This run uses the IHP SG13G2 PDK with a modified .lib file. The gates' delay, capacitance and power values were changed, so the results differ from those of the original IHP SG13G2. The other PDK files (.lef, .gds, wire RC) are unchanged.

File: config.mk
export PLATFORM = ihp-sg13g2
export DESIGN_NAME = counter_seq_ctrl
export DESIGN_NICKNAME = d
export VERILOG_FILES = /design/src/rtl/counter_seq_ctrl.sv
export SDC_FILE = /design/constraint.sdc
export NUM_CORES = 1
export LEC_CHECK = 0
export ABC_AREA = 1
export BUFFER_PORTS_ARGS = -buffer_cell sg13g2_buf_2
export CELL_PAD_IN_SITES_DETAIL_PLACEMENT = 0
export CELL_PAD_IN_SITES_GLOBAL_PLACEMENT = 2
export CORE_MARGIN = 20
export CORE_UTILIZATION = 29
export DETAILED_ROUTE_END_ITERATION = 10
export LIB_FILES = /design/modified/sg13g2_stdcell_typ_1p20V_25C.lib
export PLACE_DENSITY_LB_ADDON = 0.1
export SLEW_MARGIN = 20
export SYNTH_ARGS = -nofsm -noshare
export SYNTH_HDL_FRONTEND = slang
export SYNTH_SLANG_ARGS = --single-unit
File: constraint.sdc
create_clock -name clk -period 1.15 [get_ports clk]
set_input_delay 0 -clock clk [delete_from_list [all_inputs] [get_ports clk]]
set_output_delay 0 -clock clk [all_outputs]
set_load 0.005 [all_outputs]
File: src/rtl/counter_seq_ctrl.sv
// counter_seq_ctrl: command-driven sequencer for a shared up/down counter.
// Accepts one {start, steps, dir, wrap_en} command at a time, loads the
// counter, counts it the requested number of steps, then pulses done.
// A non-wrapping run that reaches 0 or 2^WIDTH-1 stops early and sets err.
//
// Ports:
//   clk, rst_n         clock (rising edge), async active-low reset
//   cmd_valid/ready    command handshake; ready only while IDLE
//   cmd_start/steps    load value and number of steps to count
//   cmd_dir            1 = up, 0 = down
//   cmd_wrap_en        1 = let the counter wrap modulo 2^WIDTH
//   pause              freezes counting while high
//   load_n/ce/up_down/data_load   counter controls
//   max_count/zero     counter boundary flags
//   busy/done/err/steps_left      status
module counter_seq_ctrl #(
  parameter int unsigned WIDTH = 4
) (
  input  logic             clk,
  input  logic             rst_n,
  input  logic             cmd_valid,
  output logic             cmd_ready,
  input  logic [WIDTH-1:0] cmd_start,
  input  logic [WIDTH-1:0] cmd_steps,
  input  logic             cmd_dir,
  input  logic             cmd_wrap_en,
  input  logic             pause,
  output logic             load_n,
  output logic             ce,
  output logic             up_down,
  output logic [WIDTH-1:0] data_load,
  input  logic             max_count,
  input  logic             zero,
  output logic             busy,
  output logic             done,
  output logic             err,
  output logic [WIDTH-1:0] steps_left
);

  typedef enum logic [1:0] {
    S_IDLE = 2'd0,
    S_LOAD = 2'd1,
    S_RUN  = 2'd2,
    S_DONE = 2'd3
  } state_t;

  state_t           state;
  logic [WIDTH-1:0] start_q;
  logic             dir_q;
  logic             wrap_q;
  logic             blocked_c;
  logic             run_ce_c;

  // Boundary stop: next step would wrap and wrapping is not allowed.
  always_comb begin
    blocked_c = 1'b0;
    run_ce_c  = 1'b0;
    blocked_c = !wrap_q && ((dir_q && max_count) || (!dir_q && zero));
    run_ce_c  = (state == S_RUN) && !pause && !blocked_c;
  end

  // Counter controls and status decode from state and latched fields.
  always_comb begin
    cmd_ready = (state == S_IDLE);
    busy      = (state != S_IDLE);
    done      = (state == S_DONE);
    load_n    = (state != S_LOAD);
    ce        = run_ce_c;
    up_down   = (state == S_RUN) ? dir_q : 1'b1;
    data_load = start_q;
  end

  // Sequencer state, latched command and status registers.
  always_ff @(posedge clk or negedge rst_n) begin
    if (!rst_n) begin
      state      <= S_IDLE;
      start_q    <= '0;
      dir_q      <= 1'b0;
      wrap_q     <= 1'b0;
      err        <= 1'b0;
      steps_left <= '0;
    end else begin
      case (state)
        S_IDLE: begin
          if (cmd_valid) begin
            start_q    <= cmd_start;
            dir_q      <= cmd_dir;
            wrap_q     <= cmd_wrap_en;
            steps_left <= cmd_steps;
            err        <= 1'b0;
            state      <= S_LOAD;
          end
        end
        S_LOAD: begin
          // steps_left still holds the full step count here.
          state <= (steps_left == '0) ? S_DONE : S_RUN;
        end
        S_RUN: begin
          // While paused nothing moves and the boundary is not checked.
          if (!pause) begin
            if (blocked_c) begin
              err   <= 1'b1;
              state <= S_DONE;
            end else begin
              steps_left <= steps_left - WIDTH'(1);
              if (steps_left == WIDTH'(1)) begin
                state <= S_DONE;
              end
            end
          end
        end
        S_DONE: begin
          state <= S_IDLE;
        end
        default: begin
          state <= S_IDLE;
        end
      endcase
    end
  end

endmodule

File: ihp-sg13g2_excerpts/config.mk
# Some lines of ihp-sg13g2/config.mk
# The design's config.mk overrides what is set with ?=.
export DONT_USE_CELLS += \
sg13g2_lgcp_1 \
sg13g2_sighold \
sg13g2_slgcp_1 \
sg13g2_dfrbp_2
export CORE_MARGIN ?= 17.5
export PLACE_DENSITY ?= 0.65
export MIN_ROUTING_LAYER    ?= Metal2
export MAX_ROUTING_LAYER    ?= Metal5
File: ihp-sg13g2_excerpts/tech.lef
# Some lines of ihp-sg13g2/lef/sg13g2_tech.lef
LAYER Metal2
  TYPE ROUTING ;
  DIRECTION VERTICAL ;
  PITCH 0.48 ;
  WIDTH 0.20 ;
END Metal2
LAYER Metal3
  TYPE ROUTING ;
  DIRECTION HORIZONTAL ;
  PITCH 0.42 ;
  WIDTH 0.20 ;
END Metal3
LAYER Metal4
  TYPE ROUTING ;
  DIRECTION VERTICAL ;
  PITCH 0.48 ;
  WIDTH 0.20 ;
END Metal4
LAYER Metal5
  TYPE ROUTING ;
  DIRECTION HORIZONTAL ;
  PITCH 0.42 ;
  WIDTH 0.20 ;
END Metal5
# Some lines of ihp-sg13g2/lef/sg13g2_stdcell.lef
SITE CoreSite
  CLASS CORE ;
  SIZE 0.48 BY 3.78 ;
END CoreSite
File: ihp-sg13g2_excerpts/setRC.tcl
# Some lines of ihp-sg13g2/setRC.tcl
# Resistance in kohm and capacitance in pF, per um of wire. Final timing uses extracted values instead.
set_layer_rc -layer Metal2 -resistance 2.53519E-03 -capacitance 1.69121E-04
set_layer_rc -layer Metal3 -resistance 1.54329E-03 -capacitance 1.82832E-04
set_layer_rc -layer Metal4 -resistance 6.31424E-04 -capacitance 1.66454E-04
set_layer_rc -layer Metal5 -resistance 6.84051E-04 -capacitance 8.57431E-05
set_wire_rc -signal -resistance 2.07259E-03 -capacitance 1.73072E-04
set_wire_rc -clock -resistance 2.48603E-03 -capacitance 1.44812E-04
File: ihp-sg13g2_excerpts/modified/cells.lib
/* Modified .lib (not the original IHP SG13G2 values) */
/* Excerpt of the modified library that the flow read. It holds, for a selection of cell families,
   the type with the most instances after synthesis of run 1. Some cells of the worst setup path
   after synthesis of run 1 are included. Delay tables are given for some arcs of that path, cut to
   the rows and columns near its slews and loads. The other tables are samples, cut to their first
   index points. Other cells, attributes and tables are omitted. */
/* /design/modified/sg13g2_stdcell_typ_1p20V_25C.lib (modified) */
library (sg13g2_stdcell_typ_1p20V_25C) {
  delay_model : table_lookup;
  capacitive_load_unit (1,pf);
  leakage_power_unit : "1pW";
  time_unit : "1ns";
  voltage_unit : "1V";
  nom_voltage : 1.2;
  power_lut_template (POWER_7x7ds1) {
    variable_1 : input_transition_time;
    variable_2 : total_output_net_capacitance;
  }
  lu_table_template (TIMING_DELAY_7x7ds1) {
    variable_1 : input_net_transition;
    variable_2 : total_output_net_capacitance;
  }
  power_lut_template (passive_POWER_7x1ds1) {
    variable_1 : input_transition_time;
  }
  cell (sg13g2_a21oi_2) {
    area : 14.5152;
    cell_leakage_power : 125.92;
    pin (Y) {
      direction : "output";
      function : "!((A1*A2)+B1)";
      timing () {
        related_pin : "A1";
        timing_sense : negative_unate;
        timing_type : combinational;
        cell_rise (TIMING_DELAY_7x7ds1) {
          index_1 ("0.0186, 0.0966, 0.174");
          index_2 ("0.001, 0.0468, 0.078");
          values ( \
            "0.055496, 0.232076, 0.349703", \
            "0.0874873, 0.274161, 0.392386", \
            "0.104311, 0.309427, 0.429139" \
          );
        }
      }
    }
    pin (A1) {
      direction : "input";
      capacitance : 0.00406913;
    }
    pin (A2) {
      direction : "input";
      capacitance : 0.0042562;
    }
    pin (B1) {
      direction : "input";
      capacitance : 0.00394808;
    }
  }
  cell (sg13g2_buf_8) {
    area : 23.5872;
    cell_leakage_power : 387.906;
    pin (X) {
      direction : "output";
      function : "A";
      timing () {
        related_pin : "A";
        timing_sense : positive_unate;
        timing_type : combinational;
        cell_rise (TIMING_DELAY_7x7ds1) {
          index_1 ("0.0186, 0.0966");
          index_2 ("0.001, 0.1872");
          values ( \
            "0.054753, 0.126137", \
            "0.0918049, 0.164341" \
          );
        }
      }
    }
    pin (A) {
      direction : "input";
      capacitance : 0.0087371;
    }
  }
  cell (sg13g2_dfrbpq_1) {
    area : 48.9888;
    cell_leakage_power : 296.099;
    pin (Q) {
      direction : "output";
      function : "IQ";
      timing () {
        related_pin : "CLK";
        timing_sense : non_unate;
        timing_type : rising_edge;
        cell_rise (TIMING_DELAY_7x7ds1) {
          index_1 ("0.0186, 0.0966, 0.174");
          index_2 ("0.001, 0.0234, 0.039");
          values ( \
            "0.229779, 0.325687, 0.389362", \
            "0.285008, 0.381762, 0.445607", \
            "0.322741, 0.419318, 0.483146" \
          );
        }
      }
    }
    pin (CLK) {
      direction : "input";
      capacitance : 0.00193878;
      internal_power () {
        rise_power (passive_POWER_7x1ds1) {
          index_1 ("0.0186, 0.0966, 0.174");
          values ( \
            "0.00983165, 0.00948784, 0.00951134" \
          );
        }
      }
    }
    pin (D) {
      direction : "input";
      capacitance : 0.000993734;
    }
    pin (RESET_B) {
      direction : "input";
      capacitance : 0.00356066;
    }
    ff (IQ,IQN) {
      clear : "RESET_B'";
      clocked_on : "CLK";
      next_state : "D";
    }
  }
  cell (sg13g2_inv_1) {
    area : 5.4432;
    cell_leakage_power : 26.4613;
    pin (Y) {
      direction : "output";
      function : "!(A)";
      timing () {
        related_pin : "A";
        timing_sense : negative_unate;
        timing_type : combinational;
        cell_rise (TIMING_DELAY_7x7ds1) {
          index_1 ("0.0186, 0.0966");
          index_2 ("0.001, 0.0234, 0.039");
          values ( \
            "0.0257059, 0.106121, 0.160171", \
            "0.0497917, 0.159224, 0.215427" \
          );
        }
      }
    }
    pin (A) {
      direction : "input";
      capacitance : 0.00249468;
    }
  }
  cell (sg13g2_nand2_1) {
    area : 7.2576;
    cell_leakage_power : 64.9965;
    pin (Y) {
      direction : "output";
      function : "!(A*B)";
      timing () {
        related_pin : "A";
        timing_sense : negative_unate;
        timing_type : combinational;
        cell_rise (TIMING_DELAY_7x7ds1) {
          index_1 ("0.0186, 0.0966");
          index_2 ("0.001, 0.0234");
          values ( \
            "0.0199918, 0.0764371", \
            "0.0384609, 0.113971" \
          );
        }
      }
      timing () {
        related_pin : "B";
        timing_sense : negative_unate;
        timing_type : combinational;
        cell_fall (TIMING_DELAY_7x7ds1) {
          index_1 ("0.0186, 0.0966, 0.174");
          index_2 ("0.001, 0.0234, 0.039");
          values ( \
            "0.0308536, 0.112794, 0.168836", \
            "0.0525311, 0.145253, 0.201985", \
            "0.0650947, 0.172796, 0.232322" \
          );
        }
      }
      internal_power () {
        related_pin : "B";
        rise_power (POWER_7x7ds1) {
          index_1 ("0.0186, 0.0966");
          index_2 ("0.001, 0.0234, 0.039");
          values ( \
            "0.0020716, 0.00222829, 0.00220208", \
            "0.00190959, 0.00208372, 0.00208924" \
          );
        }
      }
    }
    pin (A) {
      direction : "input";
      capacitance : 0.00230874;
    }
    pin (B) {
      direction : "input";
      capacitance : 0.0023825;
    }
  }
  cell (sg13g2_nand2_2) {
    area : 10.8864;
    pin (Y) {
      direction : "output";
      function : "!(A*B)";
      timing () {
        related_pin : "A";
        timing_sense : negative_unate;
        timing_type : combinational;
        cell_fall (TIMING_DELAY_7x7ds1) {
          index_1 ("0.0186, 0.0966");
          index_2 ("0.001, 0.0468");
          values ( \
            "0.0244279, 0.113069", \
            "0.0428245, 0.149499" \
          );
        }
      }
    }
    pin (A) {
      direction : "input";
      capacitance : 0.0044733;
    }
    pin (B) {
      direction : "input";
      capacitance : 0.0045705;
    }
  }
  cell (sg13g2_nor2_1) {
    area : 7.2576;
    cell_leakage_power : 48.0956;
    pin (Y) {
      direction : "output";
      function : "!(A+B)";
      internal_power () {
        related_pin : "B";
        rise_power (POWER_7x7ds1) {
          index_1 ("0.0186, 0.0966, 0.174");
          index_2 ("0.001, 0.0234, 0.039");
          values ( \
            "0.00266232, 0.00316028, 0.00316326", \
            "0.00256289, 0.00285839, 0.00290072", \
            "0.00274655, 0.00283202, 0.00285472" \
          );
        }
      }
    }
    pin (A) {
      direction : "input";
      capacitance : 0.00237173;
    }
    pin (B) {
      direction : "input";
      capacitance : 0.00227687;
    }
  }
  cell (sg13g2_nor2_2) {
    area : 10.8864;
    pin (Y) {
      direction : "output";
      function : "!(A+B)";
      timing () {
        related_pin : "A";
        timing_sense : negative_unate;
        timing_type : combinational;
        cell_fall (TIMING_DELAY_7x7ds1) {
          index_1 ("0.0186, 0.0966, 0.174");
          index_2 ("0.001, 0.0234");
          values ( \
            "0.0210439, 0.045227", \
            "0.043512, 0.0818497", \
            "0.0561491, 0.106611" \
          );
        }
      }
      timing () {
        related_pin : "B";
        timing_sense : negative_unate;
        timing_type : combinational;
        cell_rise (TIMING_DELAY_7x7ds1) {
          index_1 ("0.0186, 0.0966");
          index_2 ("0.001, 0.0234, 0.039");
          values ( \
            "0.0276442, 0.0883923, 0.129028", \
            "0.0459106, 0.118585, 0.160133" \
          );
        }
      }
    }
    pin (A) {
      direction : "input";
      capacitance : 0.00452659;
    }
    pin (B) {
      direction : "input";
      capacitance : 0.00437137;
    }
  }
}
The following results are with the modified .lib, not the original.
## The excerpt's cells in the synthesized netlist of run 1

Cells by type:

| cell | count | area of all instances (µm²) |
|---|---|---|
| nand2_1 | 37 | 268.5 |
| nor2_1 | 14 | 101.6 |
| dfrbpq_1 | 13 | 636.9 |
| inv_1 | 11 | 59.9 |
| nor2_2 | 8 | 87.1 |
| a21oi_2 | 6 | 87.1 |
| nand2_2 | 4 | 43.5 |
| buf_8 | 1 | 23.6 |
| types not in the excerpt (6) | 13 | 116.1 |
| total | 107 | 1424.3 |

## Slew, load and delay along the worst setup path after synthesis of run 1

OpenSTA, ideal clock, no wires.

| launch | value |
|---|---|
| path kind | reg-to-reg |
| launch clock arrival | 0.0000 ns |

Arcs:

| cell | arc | transitions | input transition (ns) | load capacitance (pF) | arc delay (ns) |
|---|---|---|---|---|---|
| dfrbpq_1 | CLK -> Q | rise -> rise | 0.0000 | 0.0241 | 0.3152 |
| nor2_2 | A -> Y | rise -> fall | 0.1557 | 0.0186 | 0.0907 |
| nand2_2 | A -> Y | fall -> rise | 0.0604 | 0.0072 | 0.0362 |
| nand2_2 | B -> Y | rise -> fall | 0.0290 | 0.0066 | 0.0433 |
| nor2_2 | B -> Y | fall -> rise | 0.0342 | 0.0092 | 0.0545 |
| nand2_2 | A -> Y | rise -> fall | 0.0574 | 0.0091 | 0.0508 |
| nand2_1 | A -> Y | fall -> rise | 0.0404 | 0.0025 | 0.0292 |
| nand2_1 | B -> Y | rise -> fall | 0.0350 | 0.0010 | 0.0354 |

| end of the path | value |
|---|---|
| arrival | 0.6554 ns |
| required time | 0.9780 ns |
| path slack | 0.3226 ns |

The following results are with the modified .lib, not the original.
==> flow_metrics.env, run 1 <==
export IMPL_outcome="finished, final reports clean"
export IMPL_tns_ns=0
export IMPL_leakage_uw=0.0809
export IMPL_avgViaCountPerCell=4.93
export IMPL_num_rows=17
export IMPL_ioPinCount=31
export IMPL_cp_required_ns=1.15
export IMPL_min_path_type="primary input to register"
export IMPL_syn_instance_count=107
export IMPL_antenna_cells=0
export IMPL_ys_types=14
export IMPL_synth_mux_area_fraction_pct=0
export IMPL_end_kind="output pin"
export IMPL_place_ws_ns=0.157
export IMPL_first_pass_iters=3
export IMPL_hp_start="cmd_start[3]"
export IMPL_finalCritPeriodShare_pct=88.1
export IMPL_clockBufferDepth=2
export IMPL_gp_congestion=0.500
export IMPL_htree_levels=1
export IMPL_multiInputGateArea_um2=679
export IMPL_insertion_delay_ns=0.17
export IMPL_grt_max_degree=9
export IMPL_die_h_um=110
export IMPL_crit_type="register to output pin"
export IMPL_cap_violations=0
export IMPL_nets=161
export IMPL_ctsRootBufferMaster="buf_4"
export IMPL_dieArea_um2=12100
export IMPL_io_buffers=30
export IMPL_grt_ovfl_total=0
export IMPL_max_freq_ghz=0.987
export IMPL_via_count=710
export IMPL_setup_slack_ns=0.137
export IMPL_ff_latch_area_um2=637
export IMPL_cts_tree="done"
export IMPL_tightest_slew_ns=0.178
export IMPL_n_fill_cell=311
export IMPL_cts_clk_slew_worst_paths_ns=0.04
export IMPL_worstPathArrival_ns=1.01
export IMPL_post_route_min_period_ns=1.01
export IMPL_antenna_found_initial=0
export IMPL_syn_cell_area_um2=1420
export IMPL_slew_headroom_pct=92.9
export IMPL_synth_xor_area_share_pct=0
export IMPL_hold_viol=0
export IMPL_critPathMaxFanout=8
export IMPL_yosys_area_share_simple_pct=41.5
export IMPL_drive_above_1_share_pct=38.2
export IMPL_clock_sinks=13
export IMPL_cts_repair_resized=0
export IMPL_start_kind="register"
export IMPL_drt_iter0_drc=11
export IMPL_final_cell_mix="nand2_1, buf_2, nor2_1"
export IMPL_postCtsSetupBuffers=0
export IMPL_synth_comb_area_leader="simple AND/OR/NAND/NOR gates"
export IMPL_ant_nets=0
export IMPL_worstReg2RegStart="state[1]"
export IMPL_skew_ns=0.00153
export IMPL_synth_yosys_seq_area_share_pct=44.7
export IMPL_slew_violations=0
export IMPL_grt_pass1_wl_mm=4.75
export IMPL_cts_buffers_inserted=3
export IMPL_critPathLaunch="state[1]"
export IMPL_powerDensity_nw_per_um2=1150
export IMPL_wl_mm=3.02
export IMPL_initial_utilization_pct=31.8
export IMPL_synth_nets=123
export IMPL_die_w_um=110
export IMPL_drcViolationCount=0
export IMPL_grt_pass1_vias=775
export IMPL_synth_area_per_cell_um2=13.3
export IMPL_coreArea_um2=4470
export IMPL_tap_cells=0
export IMPL_ys_ff_latch=13
export IMPL_area_delta_synth_final_pct=23.2
export IMPL_wire_per_inst_um=21.0
export IMPL_drv_fanout=0
export IMPL_synth_compound_area_share_pct=6.11
export IMPL_ir_drop_mv=5.67
export IMPL_post_dp_hpwl_mm=2.50
export IMPL_postCtsHoldBufs=0
export IMPL_grt_use_total_pct=3.51
export IMPL_ys_warn_count=1
export IMPL_finalSetupViolCount=0
export IMPL_grt_setup_unrepaired="no"
export IMPL_final_common_cell="nand2_1"
cell families after synthesis:
family / after synthesis
AOI/OAI and AO/OA: 6
and+or+nand+nor: 73
buffers and inverters: 15
DFF: 13
worst max-delay path: stages, from the launching register on:
cell	delay [ns]
dfrbpq_1	0.28
buf_1	0.14
inv_4	0.05
nor2_2	0.13
nand2_1	0.10
nor2_1	0.06
buf_2	0.08
synth_stat cells:
library cell	count	area, um^2
nand2_1	37	269
nor2_1	14	102
dfrbpq_1	13	637
inv_1	11	59.9
nor2_2	8	87.1
a21oi_2	6	87.1
nand2_2	4	43.5
nand3_1	4	36.3
inv_2	2	14.5
nand2b_1	2	18.1
nor2b_1	2	18.1
nor3_1	2	18.1
buf_8	1	23.6
inv_4	1	10.9
layer usage:
metal | track usage, % | wire length, um | vias to the layer above
Metal3 | 5.88 | 1440 | 0
Metal5 | 0 | 0 | -
Metal1 | - | - | 410
Metal4 | 0 | 0 | 0
Metal2 | 8.48 | 1580 | 300
report_power, final:
| group | internal [uW] | switching, uW | total (uW) |
|---|---|---|---|
| registers | 808 | 94.5 | 902 |
| clock network | 142 | 86.8 | 229 |
| logic | 455 | 428 | 883 |
final cells by class:
type / count / area share (%)
clock buffer: 4 / 2.90
inverter: 14 / 4.86
sequential: 13 / 36.3
multi-input combinational: 79 / 38.7
timing repair buffer: 34 / 17.3
worst paths after layout:
check                                 to  slack [ns]  cells after the start
setup / recovery                      ce        0.14                      6
hold / removal              data_load[3]        0.01                      3
setup reg to reg           steps_left[1]        0.16                      8
hold reg to reg                      err        0.39                      2
max in group asynchronous   data_load[1]        0.77                      2
min in group asynchronous  steps_left[1]        0.11                      1
state kept, by name, summed over array words and instances (netlist names):
signal and cells:
data_load 4, dir_q 1, err 1, state 2, steps_left 4, wrap_q 1
metrics by stage:
step           utilization, %  power [uW]  area [um^2]  std cells  hold WS, ns
4_1_cts                  39.2        2060         1750        144      0.00675
2_1_floorplan               -        1440         1420        107       0.0242
6_report                 39.2        2010         1750        144       0.0121
3_3_place_gp             38.1        1820         1700        140        0.155
5_1_grt                  39.2        2190         1750        144      0.00231
3_5_place_dp             38.1        1820         1700        140        0.155
Power figures use the tool's default switching activity.
==> inputs of run 2 (changes only) <==
Settings changed: CTS_BUF_LIST set to sg13g2_buf_8 sg13g2_buf_16.
The following results are with the modified .lib, not the original.
==> flow_metrics.env, run 2 (synthesis gave the netlist of run 1 again) <==
export IMPL_power_switching_uw=620
export IMPL_route_metal4_wl_um=0
export IMPL_post_dp_hpwl_mm=2.50
export IMPL_final_cell_mix="nand2_1, buf_2, nor2_1"
export IMPL_cts_buffers_inserted=3
export IMPL_outcome="finished, final reports clean"
export IMPL_ir_drop_mv=8.53
export IMPL_grt_ovfl_total=0
export IMPL_avgViaCountPerCell=4.92
export IMPL_metal3_length_mm=1.42
export IMPL_grt_use_total_pct=3.51
export IMPL_grt_setup_unrepaired="no"
export IMPL_placed_cells=140
export IMPL_worstReg2RegStart="state[1]"
export IMPL_tightest_slew_ns=0.172
export IMPL_start_kind="register"
export IMPL_hold_viol=0
export IMPL_critPathMaxFanout=8
export IMPL_r2r_worst_path_cells=8
export IMPL_num_rows=17
export IMPL_whs_path_depth=3
export IMPL_slew_headroom_pct=93.1
export IMPL_clockBufferDepth=2
export IMPL_clock_sinks=13
export IMPL_gp_congestion=0.500
export IMPL_stdcell_count=144
export IMPL_wl_mm=3.01
export IMPL_die_h_um=110
export IMPL_place_ws_ns=0.157
export IMPL_drcViolationCount=0
export IMPL_ant_nets=0
export IMPL_p_int_uw=1530
export IMPL_nets=161
export IMPL_crit_type="register to register"
export IMPL_final_common_cell="nand2_1"
export IMPL_io_buffers=30
export IMPL_finalSetupViolCount=0
export IMPL_wirelength_metal2_mm=1.60
export IMPL_dieArea_um2=12100
export IMPL_cts_repair_resized=0
export IMPL_postCtsSetupBuffers=0
export IMPL_hold_end="data_load[3]"
export IMPL_ioPinCount=31
export IMPL_coreArea_um2=4470
export IMPL_antenna_found_initial=0
export IMPL_slew_violations=0
export IMPL_grt_max_degree=9
export IMPL_cts_tree="done"
export IMPL_swShare_pct=28.9
export IMPL_drv_fanout=0
export IMPL_cap_violations=0
export IMPL_holdWs_ns=0.0604
export IMPL_tns_ns=0
export IMPL_area_delta_synth_final_pct=25.0
export IMPL_wire_per_inst_um=20.9
export IMPL_drt_iter0_drc=12
export IMPL_finalCritPeriodShare_pct=85.5
export IMPL_first_pass_iters=3
export IMPL_die_w_um=110
export IMPL_min_path_type="primary input to register"
export IMPL_antenna_cells=0
export IMPL_cts_clk_slew_worst_paths_ns=0.03
export IMPL_max_freq_ghz=1.02
export IMPL_setup_slack_ns=0.167
export IMPL_reg2reg_slack_ns=0.17
export IMPL_p_clk_share_pct=16.7
export IMPL_combinationalPowerShare_pct=41.1
export IMPL_grt_pass1_vias=771
export IMPL_grt_pass1_wl_mm=4.76
export IMPL_via_count=708
export IMPL_insertion_delay_ns=0.12
export IMPL_postCtsHoldBufs=0
export IMPL_leakage_uw=0.0808
export IMPL_post_route_min_period_ns=0.983
export IMPL_worstPathArrival_ns=0.94
export IMPL_initial_utilization_pct=31.8
export IMPL_skew_ns=0.00121
export IMPL_powerDensity_nw_per_um2=1210
export IMPL_drive_above_1_share_pct=38.2
export IMPL_cp_required_ns=1.11
export IMPL_ctsRootBufferMaster="buf_8"
export IMPL_reg2reg_to="steps_left[1]"
export IMPL_hp_start="cmd_start[3]"
export IMPL_htree_levels=1
export IMPL_pwr_share_seq_pct=42.2
export IMPL_tap_cells=0
export IMPL_end_kind="register"
[run 2: cell types whose count changed in the layout (fill, tap and decap cells not counted)]
cell   change
buf_4      -3
buf_8      +3
buf_1      -1
inv_1      +1
[run 2: worst max-delay path by stage]
stage	from	to	slack (ns)	cells past startpoint
final	state[1]	steps_left[1]	0.17	8
after global routing	state[1]	steps_left[1]	0.05	8
after CTS	state[1]	steps_left[1]	0.13	8
after detailed placement	state[1]	steps_left[1]	0.16	8
after global placement	state[1]	steps_left[1]	0.15	8
after floorplan	state[1]	steps_left[0]	0.32	7
[run 2: area by class of cell]
class                      instances  area (um^2)
clock buffer                       3         70.8
fill                             309         2690
sequential                        13          637
multi-input combinational         79          679
inverter                          14         85.3
timing repair buffer              34          303
clock inverter                     1         5.44
[run 2: stage by stage]
step / total power [uW] / util [%] / cell area (um^2)
global placement: 1820 / 38.1 / 1700
floorplan: 1440 / - / 1420
CTS: 2200 / 39.8 / 1780
detailed placement: 1820 / 38.1 / 1700
finish: 2150 / 39.8 / 1780
global route: 2320 / 39.8 / 1780
[run 2: worst max-delay path: stages (launching register included)]
cell and delay, ns:
dfrbpq_1 0.27, buf_1 0.14, inv_4 0.05, nor2_2 0.14, inv_2 0.07, nand2_1 0.03
nand2_1 0.04, nand2_1 0.04, nand2_1 0.04
[run 2: layer usage]
layer	track usage, %	part of all wire [%]	vias to the layer above
Metal1	-	-	409
Metal2	8.64	53	299
Metal3	5.76	47	0
Metal4	0	0	0
Metal5	0	0	-
[run 2: power groups by stage]
stage / sequential [uW] / clock (uW) / combinational (uW)
after floorplan: 909 / 0 / 531
after global placement: 907 / 0 / 911
after detailed placement: 912 / 0 / 910
after CTS: 907 / 370 / 919
after global routing: 927 / 384 / 1010
final: 905 / 358 / 883
==> inputs of run 3 (changes only) <==
Settings changed: CORE_ASPECT_RATIO set to 1.1.
The following results are with the modified .lib, not the original.
==> flow_metrics.env, run 3 (synthesis gave the netlist of run 1 again) <==
export IMPL_path_buf_inv=1
export IMPL_tns_ns=0
export IMPL_tap_cells=0
export IMPL_grt_pass1_wl_mm=4.56
export IMPL_nets=159
export IMPL_drt_iter0_drc=15
export IMPL_dieArea_um2=12100
export IMPL_grt_use_total_pct=3.58
export IMPL_start_kind="register"
export IMPL_final_common_cell="nand2_1"
export IMPL_area_delta_synth_final_pct=23.9
export IMPL_clockBufferDepth=2
export IMPL_grt_setup_unrepaired="no"
export IMPL_cp_required_ns=1.09
export IMPL_cts_repair_resized=0
export IMPL_post_dp_hpwl_mm=2.40
export IMPL_final_cell_mix="nand2_1, buf_2, nor2_1"
export IMPL_leakage_uw=0.0822
export IMPL_avgViaCountPerCell=4.99
export IMPL_crit_type="register to register"
export IMPL_path_cells="nor2_2, nand2_2, buf_2, a21oi_2"
export IMPL_max_freq_ghz=1.03
export IMPL_first_pass_iters=2
export IMPL_insertion_delay_ns=0.12
export IMPL_clock_sinks=13
export IMPL_hold_viol=0
export IMPL_ioPinCount=31
export IMPL_grt_max_degree=9
export IMPL_slew_headroom_pct=92.3
export IMPL_die_w_um=107
export IMPL_drcViolationCount=0
export IMPL_critPathMaxFanout=8
export IMPL_drive_above_1_share_pct=38.7
export IMPL_ir_drop_mv=7.69
export IMPL_cts_buffers_inserted=3
export IMPL_post_route_min_period_ns=0.971
export IMPL_crit_path_max_incr_delay_ns=0.34
export IMPL_worstPathArrival_ns=0.91
export IMPL_via_count=709
export IMPL_wl_mm=2.93
export IMPL_initial_utilization_pct=31.6
export IMPL_finalCritPeriodShare_pct=84.5
export IMPL_power_total_uw=2130
export IMPL_htree_levels=1
export IMPL_cp_slowest_cell="dfrbpq_1"
export IMPL_utilization_pct=39.2
export IMPL_min_path_type="primary input to register"
export IMPL_skew_ns=0.000953
export IMPL_fin_area_um2=1770
export IMPL_coreArea_um2=4510
export IMPL_ant_nets=0
export IMPL_ctsRootBufferMaster="buf_8"
export IMPL_finalSetupViolCount=0
export IMPL_io_buffers=30
export IMPL_slew_violations=0
export IMPL_num_rows=18
export IMPL_outcome="finished, final reports clean"
export IMPL_drv_fanout=0
export IMPL_postPlaceCellArea_um2=1690
export IMPL_antenna_found_initial=0
export IMPL_postCtsHoldBufs=0
export IMPL_postCtsSetupBuffers=0
export IMPL_cts_tree="done"
export IMPL_wire_per_inst_um=20.6
export IMPL_die_h_um=114
export IMPL_gp_congestion=0.499
export IMPL_antenna_cells=0
export IMPL_cts_clk_slew_worst_paths_ns=0.03
export IMPL_tightest_slew_ns=0.193
export IMPL_end_kind="register"
export IMPL_grt_ovfl_total=0
export IMPL_n_fill_cell=306
export IMPL_powerDensity_nw_per_um2=1200
export IMPL_cp_top_family="flip-flops"
export IMPL_grt_pass1_vias=732
export IMPL_cap_violations=0
## run 3: cell count changes in the layout (fill, tap and decap cells not counted), sizes merged
cell,before,now
buf,37,35
## run 3: worst paths after layout
kind | from | end | slack [ns] | cells after the start
min in group asynchronous | rst_n | state[0] | 0.17 | 1
setup reg to reg | state[0] | data_load[3] | 0.18 | 4
max in group asynchronous | rst_n | dir_q | 0.74 | 2
setup / recovery | state[0] | data_load[3] | 0.18 | 4
hold reg to reg | err | err | 0.38 | 2
hold / removal | cmd_dir | dir_q | 0.06 | 3
## run 3: layout make-up
cell class | count | area (um^2) | area share (%)
sequential | 13 | 637 | 36.1
clock inverter | 1 | 5.44 | 0.308
timing repair buffer | 32 | 288 | 16.3
multi-input combinational | 79 | 679 | 38.4
clock buffer | 3 | 70.8 | 4.01
inverter | 14 | 85.3 | 4.83
## run 3: metal layers
metal / vias to the layer above / wire (um) / GRT usage, %
Metal5: - / 0 / 0
Metal4: 0 / 0 / 0
Metal3: 0 / 1430 / 6.52
Metal2: 306 / 1490 / 7.93
Metal1: 403 / - / -
## run 3: worst reg2reg max path, stage delays in order (launching register included)
cell and delay, ns:
dfrbpq_1 0.34, nor2_2 0.13, nand2_2 0.09, buf_2 0.14, a21oi_2 0.10
## run 3: stage by stage
| step | worst slack [ns] | std cells | hold WS [ns] |
|---|---|---|---|
| after global placement | 0.177 | 138 | 0.173 |
| after floorplan | 0.323 | 107 | 0.0242 |
| after CTS | 0.166 | 142 | 0.0528 |
| final | 0.179 | 142 | 0.0571 |
| after detailed placement | 0.172 | 138 | 0.168 |
| after global routing | 0.0904 | 142 | 0.0584 |
## run 3: power breakdown
part / switching, uW / internal [uW]
clock: 101 / 261
combinational: 396 / 443
sequential: 115 / 811
